===== src/rtl/if_fetch_ctrl.sv =====
// if_fetch_ctrl: fetch PC sequencer with one outstanding imem read.
// Optional misaligned-fetch trap: define IF_MISAL_EXCP_EN.
//
// Ports:
//   clk, rst          clock, sync active-high reset
//   excp_jmp_ena/pc   trap redirect (wins over branch)
//   bj_ena/new_pc     branch/jump redirect
//   mem_req_*         imem request (valid/ready, addr)
//   mem_rsp_*         imem response (valid, 32b data)
//   inst_valid/inst   held instruction to decode
//   inst_pc/if_excp   its PC and exception flags
//   id_ready          decode accepts held instruction

`ifndef REG_BUS
`define REG_BUS 63:0
`endif
`ifndef EXCP_BUS
`define EXCP_BUS 3:0
`endif
`ifndef EXCP_INST_MISAL
`define EXCP_INST_MISAL 0
`endif
`ifndef PC_START
`define PC_START 64'h0000_0000_8000_0000
`endif

module if_fetch_ctrl (
  input  logic            clk,
  input  logic            rst,
  input  logic            excp_jmp_ena,
  input  logic [`REG_BUS] excp_pc,
  input  logic            bj_ena,
  input  logic [`REG_BUS] new_pc,
  output logic            mem_req_valid,
  input  logic            mem_req_ready,
  output logic [`REG_BUS] mem_req_addr,
  input  logic            mem_rsp_valid,
  input  logic [31:0]     mem_rsp_data,
  output logic            inst_valid,
  input  logic            id_ready,
  output logic [`REG_BUS] inst_pc,
  output logic [31:0]     inst,
  output logic [`EXCP_BUS] if_excp
);

  localparam logic [31:0] NOP = 32'h0000_0013;

  typedef enum logic [2:0] {
    S_IDLE,
    S_REQ,
    S_WAIT,
    S_HOLD,
    S_DROP
  } state_t;

  state_t state;
  state_t state_nxt;

  logic [`REG_BUS] fpc;
  logic [`REG_BUS] fpc_nxt;
  logic [`REG_BUS] tgt;
  logic            redir;
  logic            misal;
  logic            misal_nxt;
  logic            lat_rsp;
  logic            lat_nop;
  logic            req_valid_nxt;
  logic            inst_valid_nxt;

  assign redir = excp_jmp_ena | bj_ena;
  assign tgt   = excp_jmp_ena ? excp_pc : new_pc;

  assign mem_req_addr = fpc;

`ifdef IF_MISAL_EXCP_EN
  assign misal     = fpc[1:0] != 2'b00;
  assign misal_nxt = fpc_nxt[1:0] != 2'b00;
`else
  assign misal     = 1'b0;
  assign misal_nxt = 1'b0;
`endif

  always_ff @(posedge clk) begin
    if (rst) begin
      state <= S_IDLE;
      fpc   <= `PC_START;
    end else begin
      state <= state_nxt;
      fpc   <= fpc_nxt;
    end
  end

  // A misaligned fetch never issues a request,
  // so a redirect there needs no stale-drop.
  always_comb begin
    state_nxt = state;
    fpc_nxt   = fpc;
    lat_rsp   = 1'b0;
    lat_nop   = 1'b0;
    case (state)
      S_IDLE: state_nxt = S_REQ;
      S_REQ: begin
        if (redir) begin
          fpc_nxt = tgt;
          if (mem_req_ready && !misal)
            state_nxt = S_DROP;
        end else if (misal) begin
          state_nxt = S_HOLD;
          lat_nop   = 1'b1;
        end else if (mem_req_ready) begin
          state_nxt = S_WAIT;
        end
      end
      S_WAIT: begin
        if (redir) begin
          fpc_nxt   = tgt;
          state_nxt = mem_rsp_valid ? S_REQ : S_DROP;
        end else if (mem_rsp_valid) begin
          state_nxt = S_HOLD;
          lat_rsp   = 1'b1;
        end
      end
      S_DROP: begin
        if (redir)
          fpc_nxt = tgt;
        if (mem_rsp_valid)
          state_nxt = S_REQ;
      end
      S_HOLD: begin
        if (redir) begin
          fpc_nxt   = tgt;
          state_nxt = S_REQ;
        end else if (id_ready) begin
          fpc_nxt   = fpc + 64'd4;
          state_nxt = S_REQ;
        end
      end
      default: state_nxt = S_IDLE;
    endcase
  end

  // Outputs are registered from the next state.
  always_comb begin
    req_valid_nxt  = (state_nxt == S_REQ) && !misal_nxt;
    inst_valid_nxt = (state_nxt == S_HOLD);
  end

  always_ff @(posedge clk) begin
    if (rst) begin
      mem_req_valid <= 1'b0;
      inst_valid    <= 1'b0;
      inst          <= 32'h0;
      inst_pc       <= '0;
    end else begin
      mem_req_valid <= req_valid_nxt;
      inst_valid    <= inst_valid_nxt;
      if (lat_rsp) begin
        inst    <= mem_rsp_data;
        inst_pc <= fpc;
      end else if (lat_nop) begin
        inst    <= NOP;
        inst_pc <= fpc;
      end
    end
  end

`ifdef IF_MISAL_EXCP_EN
  always_ff @(posedge clk) begin
    if (rst) begin
      if_excp <= '0;
    end else if (lat_rsp) begin
      if_excp <= '0;
    end else if (lat_nop) begin
      if_excp <= '0;
      if_excp[`EXCP_INST_MISAL] <= 1'b1;
    end
  end
`else
  assign if_excp = '0;
`endif

endmodule


===== config.mk =====
export PLATFORM = asap7
export DESIGN_NAME = if_fetch_ctrl
export DESIGN_NICKNAME = d
export VERILOG_FILES = /design/src/rtl/if_fetch_ctrl.sv
export SDC_FILE = /design/constraint.sdc
export NUM_CORES = 1
export LEC_CHECK = 0
export ABC_AREA = 1
export BUFFER_PORTS_ARGS = -buffer_cell BUFx4_ASAP7_75t_R
export CAP_MARGIN = 20
export CORE_ASPECT_RATIO = 1.25
export CORE_MARGIN = 0.75
export CORE_UTILIZATION = 43
export CORNER = TC
export DETAILED_ROUTE_END_ITERATION = 16
export GPL_TIMING_DRIVEN = 0
export PLACE_DENSITY = 0.68
export SLEW_MARGIN = 30
export SYNTH_ARGS = -nofsm -noshare
export SYNTH_HDL_FRONTEND = slang
export SYNTH_SLANG_ARGS = --single-unit

===== constraint.sdc =====
# times in ps, capacitances in fF
create_clock -name clk -period 410 [get_ports clk]
set_clock_uncertainty 15 [all_clocks]
set_input_delay 41 -clock clk [delete_from_list [all_inputs] [get_ports clk]]
set_output_delay 41 -clock clk [all_outputs]
set_load 1 [all_outputs]

After elaboration in Yosys (flattened, before gate mapping)
Index checks and enable logic that the tools add are counted.

Eq/ne operators: 8. Add/subtract/negate cells: 1. Multiplexer cells: 20. Bitwise gates (word level): 1. Reduce and logical (&&, ||, !) cells: 4.

Operator list (count): 64-bit two-way mux (5); 64-bit case mux with 2 select lines (1); 64-bit by 3-bit adder with 64-bit output, second input constant (1); 32-bit two-way mux (1); 3-bit two-way mux (9); 3-bit case mux with 5 select lines (1); 3-bit by 2-bit equality test with 1-bit output, second input constant (3); 3-bit by 1-bit equality test with 1-bit output, second input constant (2); 3-bit equality test, second input constant (1); 3-bit zero test (1); 1-bit two-way mux (3); 3-bit inequality test, second input constant (1); 3-bit AND reduction (1); 3-bit OR reduction (1); 2-bit by 1-bit inequality test with 1-bit output, second input constant (1); 2-bit nonzero test (1); 1-bit OR (1).

Output and inout port bits: 166. Word-level logic and storage cells: 40. Bits of input ports: 167. Register bits after elaboration: 165.

Depth between registers and ports, before layout
Depth in word-level cells: 4. Gate-level depth with buffers: 10. Depth with buffers taken out: 9.

Worst setup path before layout
OpenSTA, ideal clock, no wires.

Kind: reg2reg. From: register fpc[2], in the netlist mem_req_addr[2]. To: register fpc[62], in the netlist mem_req_addr[62]. Slack: 101.3 ps. Required time: 374.4 ps. Stages on the path, launching flop included: 10. Arrival time: 273.1 ps. Clock period less this slack: 308.7 ps. Path buffers: 0. Setup time: 20.6 ps. Cells stage by stage: DFFHQNx1 > NOR2x1 > NAND2x2 > NOR2x1 > NAND2x2 > NOR2x1 > NAND2x1 > AND2x2 > NAND2x1 > AOI21x1.

Cells in the longest elaborated chain, start to end: 4.

Ends and longest elaborated chain: start, declared (RTL line 59) `` logic [`REG_BUS] fpc; ``; start signal, assigned (RTL line 86) `` fpc <= `PC_START; ``; start signal, assigned (RTL line 89) `fpc <= fpc_nxt;`; 64-bit by 3-bit adder with 64-bit output (RTL line 134) `fpc_nxt = fpc + 64'd4;`; 64-bit two-way mux (RTL line 133) `end else if (id_ready) begin`; 64-bit two-way mux (RTL line 130) `if (redir) begin`; 64-bit case mux with 2 select lines (RTL line 100) `case (state)`.

No other way between the ends. The select of a mux whose other input is x is not followed. A chain may end at the register's enable or synchronous reset.

Worst setup path in the final report
From: register fpc[2], in the netlist mem_req_addr[2]. To: register fpc[39], in the netlist mem_req_addr[39].

Same word-level chain as after synthesis.

==> impl_metrics.py <==
metrics = {
    "setup_path": {
        "setup.worst_path.start_class": "flip-flop",
        "required_ps": 474,
        "cp-end-kind": "flip-flop",
        "crit_type": "reg2reg",
        "crit_path_start": "mem_req_addr[2]",
        "critPathMaxFanout": 6,
        "arrival_ps": 424,
        "r2r-start": "mem_req_addr[2]",
    },
    "power": {
        "clock_power_share": 0.343,
        "p_comb_frac": 0.255,
        "ir_drop_v": 0.002687,
        "fin_total_pwr_mw": 1.385,
        "seqPwrFrac": 0.402,
        "power.internal_mw": 0.9569,
        "swShare": 0.3091,
        "p_leak_nw": 202.9,
        "p_per_area_nw_per_um2": 6639,
        "switchingPower_mw": 0.4283,
    },
    "min_path": {
        "min-delay-path-class": "in2reg",
        "hp-start": "excp_pc[11]",
    },
    "global_route": {
        "grt.total_usage": 0.1335,
        "overflow": 0,
        "grt_pass1_wl_um": 6932,
        "grt_max_degree": 17,
        "grt_pass1_vias": 13120,
    },
    "final_layout": {
        "final_nets": 2027,
        "finalCoreUtilization": 0.5844,
        "multi_input_area_um2": 91.77,
        "area_growth_pct": 34.49,
        "layout-drive-gt1-share": 0.4282,
        "seq_area_um2": 48.11,
        "antenna_cells": 0,
        "fillers": 1984,
    },
    "drt": {
        "wire_per_inst_um": 2.265,
        "drtIter0Drc": 231,
        "drcViolationCount": 0,
        "drt-total-wl_um": 4595,
        "vias_per_cell": 6.681,
        "antenna_left": 0,
        "vias": 13560,
        "dr.pass1.iters": 4,
    },
    "synth": {
        "syn_avg_cell_area_um2": 0.1119,
        "synthArstFlopShare": 0,
        "ys_types": 28,
        "yosysSeqAreaShare": 0.3101,
        "ys.flop_type": "DFFHQNx1",
        "netlist_area_um2": 155.2,
        "synth_warnings": 1,
        "syn_inst": 1386,
        "ys_ff_latch": 165,
    },
    "timing": {
        "maxSlewHeadroom": 0.7396,
        "fin_ws_ps": 50.01,
        "fin_crit_sh": 0.8780,
        "fmax_mhz": 2778,
        "rsz0062_at_grt": "false",
        "timing.final.crit_period_ps": 360.0,
        "setup_viol": 0,
        "slew_viol_final": 0,
        "setup_tns_ps": 0,
        "finalHoldViolCount": 0,
        "tightest_slew_ps": 83.33,
    },
    "placement": {
        "dp_hpwl_um": 3716,
        "io_buffers": 327,
        "dp_slack_ps": 54.08,
        "gp_congestion": 0.6169,
    },
    "clock_tree": {
        "cts_hold_buf": 121,
        "clock_path_buffers": 2,
        "h-tree-depth": 4,
        "root_buffer": "BUFx4",
        "post_cts_resized": 0,
        "worstSkewPairLatency_ps": 89,
        "clk_pin_slew_ps": 18,
        "cts_buffers": 17,
        "cts_tree": "built",
        "postCtsSetupRepairBufs": 0,
        "cts.sinks": 165,
    },
    "floorplan": {
        "die_area_um2": 420.4,
        "die_w_um": 18.49,
        "die-height_um": 22.74,
        "pin_count": 333,
        "fp.coreArea_um2": 357.1,
        "fp-row-count": 78,
        "initial_core_util": 0.4345,
    },
    "status": {
        "outcome": "finished clean",
    },
    "run": {
        "cap_violations": 0,
    },
}
==> power by group through the flow <==
stage | Combinational (mW) | Clock [mW] | Sequential (mW)
global placement | 0.331 | 0 | 0.574
CTS | 0.353 | 0.476 | 0.558
detailed placement | 0.333 | 0 | 0.575
global route | 0.370 | 0.492 | 0.559
finish | 0.354 | 0.475 | 0.557
floorplan | 0.212 | 0 | 0.568
==> stage by stage <==
stage | cells | hold slack [ps] | cell area [µm²]
floorplan | 1389 | 36.41 | 155.3
global placement | 1872 | 38.18 | 193.2
detailed placement | 1872 | 38.68 | 193.2
CTS | 2025 | 0.2408 | 208.4
global route | 2029 | 0.1880 | 208.7
finish | 2029 | 4.101 | 208.7
==> placed cells by master, fill, tap and decap left out, types with 2 or more instances in the layout <==
cell type,n
INVx3,4
AND2x2,94
BUFx10,16
INVx1,191
XOR2x2,6
AND4x1,4
OA21x2,22
BUFx3,18
AO21x1,129
AND3x1,10
INVx6,3
NAND3x1,6
NAND2x2,4
OAI21x1,40
BUFx4,328
OR3x1,12
TIELOx1,4
INVx2,3
NAND2x1,230
AOI21x1,120
NOR2x2,4
NOR2x1,158
DFFHQNx1,165
OA211x2,98
INVx5,2
BUFx24,3
BUFx2,189
==> path summary, 6_finish.rpt <==
path / slack, ps / depth (start not counted) / end
max: 50 / 9 / mem_req_addr[39]
min: 4 / 5 / mem_req_addr[11]
max reg2reg: 50 / 9 / mem_req_addr[39]
min reg2reg: 39 / 1 / mem_req_addr[0]
==> sequential cells by signal, indices dropped and copies added, names as in the netlist <==
signal and count:
mem_req_addr 64, state 3, inst_pc 64, inst 32
inst_valid 1, mem_req_valid 1
==> cell usage after synthesis, drive strengths merged, types with 4 or more instances <==
| cell | n | area (µm²) |
|---|---|---|
| NAND2 | 234 | 20.70 |
| INV | 195 | 8.617 |
| DFFHQN | 165 | 48.11 |
| NOR2 | 162 | 14.41 |
| AO21 | 129 | 11.28 |
| AOI21 | 120 | 14.00 |
| OA211 | 98 | 11.43 |
| AND2 | 94 | 8.223 |
| BUF | 84 | 6.619 |
| OAI21 | 40 | 4.666 |
| OA21 | 22 | 2.245 |
| OR3 | 12 | 1.050 |
| AND3 | 10 | 0.8748 |
| NAND3 | 6 | 0.9623 |
| XOR2 | 6 | 0.9623 |
| AND4 | 4 | 0.4082 |
==> layer usage <==
| metal | part of all wire | vias to the layer above | routed length [µm] | GRT usage |
|---|---|---|---|---|
| M7 | 0 | - | 0 | 0 |
| M6 | 0 | 0 | 0 | 0 |
| M5 | 0.040 | 0 | 184 | 0.03528 |
| M4 | 0.081 | 215 | 371 | 0.03839 |
| M3 | 0.52 | 777 | 2408 | 0.2988 |
| M2 | 0.35 | 7183 | 1631 | 0.2726 |
| M1 | - | 5380 | - | - |
==> cells by family after synthesis <==
| logic type | synth area share |
|---|---|
| DFF | 0.3101 |
| and+or+nand+nor | 0.3011 |
| other | 0.0002819 |
| AOI/OAI and AO/OA | 0.2831 |
| xor gates and xnor gates | 0.007235 |
| buffers and inverters | 0.09820 |
==> critical path, stage by stage, from the launching register on <==
cell	delay, ps
DFFHQNx1	73
NOR2x1	35
NAND2x2	29
NOR2x1	26
NAND2x2	29
NOR2x1	41
NAND2x1	49
NOR2x1	22
OAI21x1	16
AOI21x1	11
==> cell type report <==
type                    instances  share of cell area
repair buffers                452              0.2036
inverters                     195             0.04129
clock inverters                12            0.007965
multi-input cells             941              0.4398
flip-flops and latches        165              0.2306
well taps                     156             0.02180
clock buffers                  20             0.02243
tie cells                       4           0.0008385
plain buffers                  84             0.03172
(Power assumes the default switching activity.)
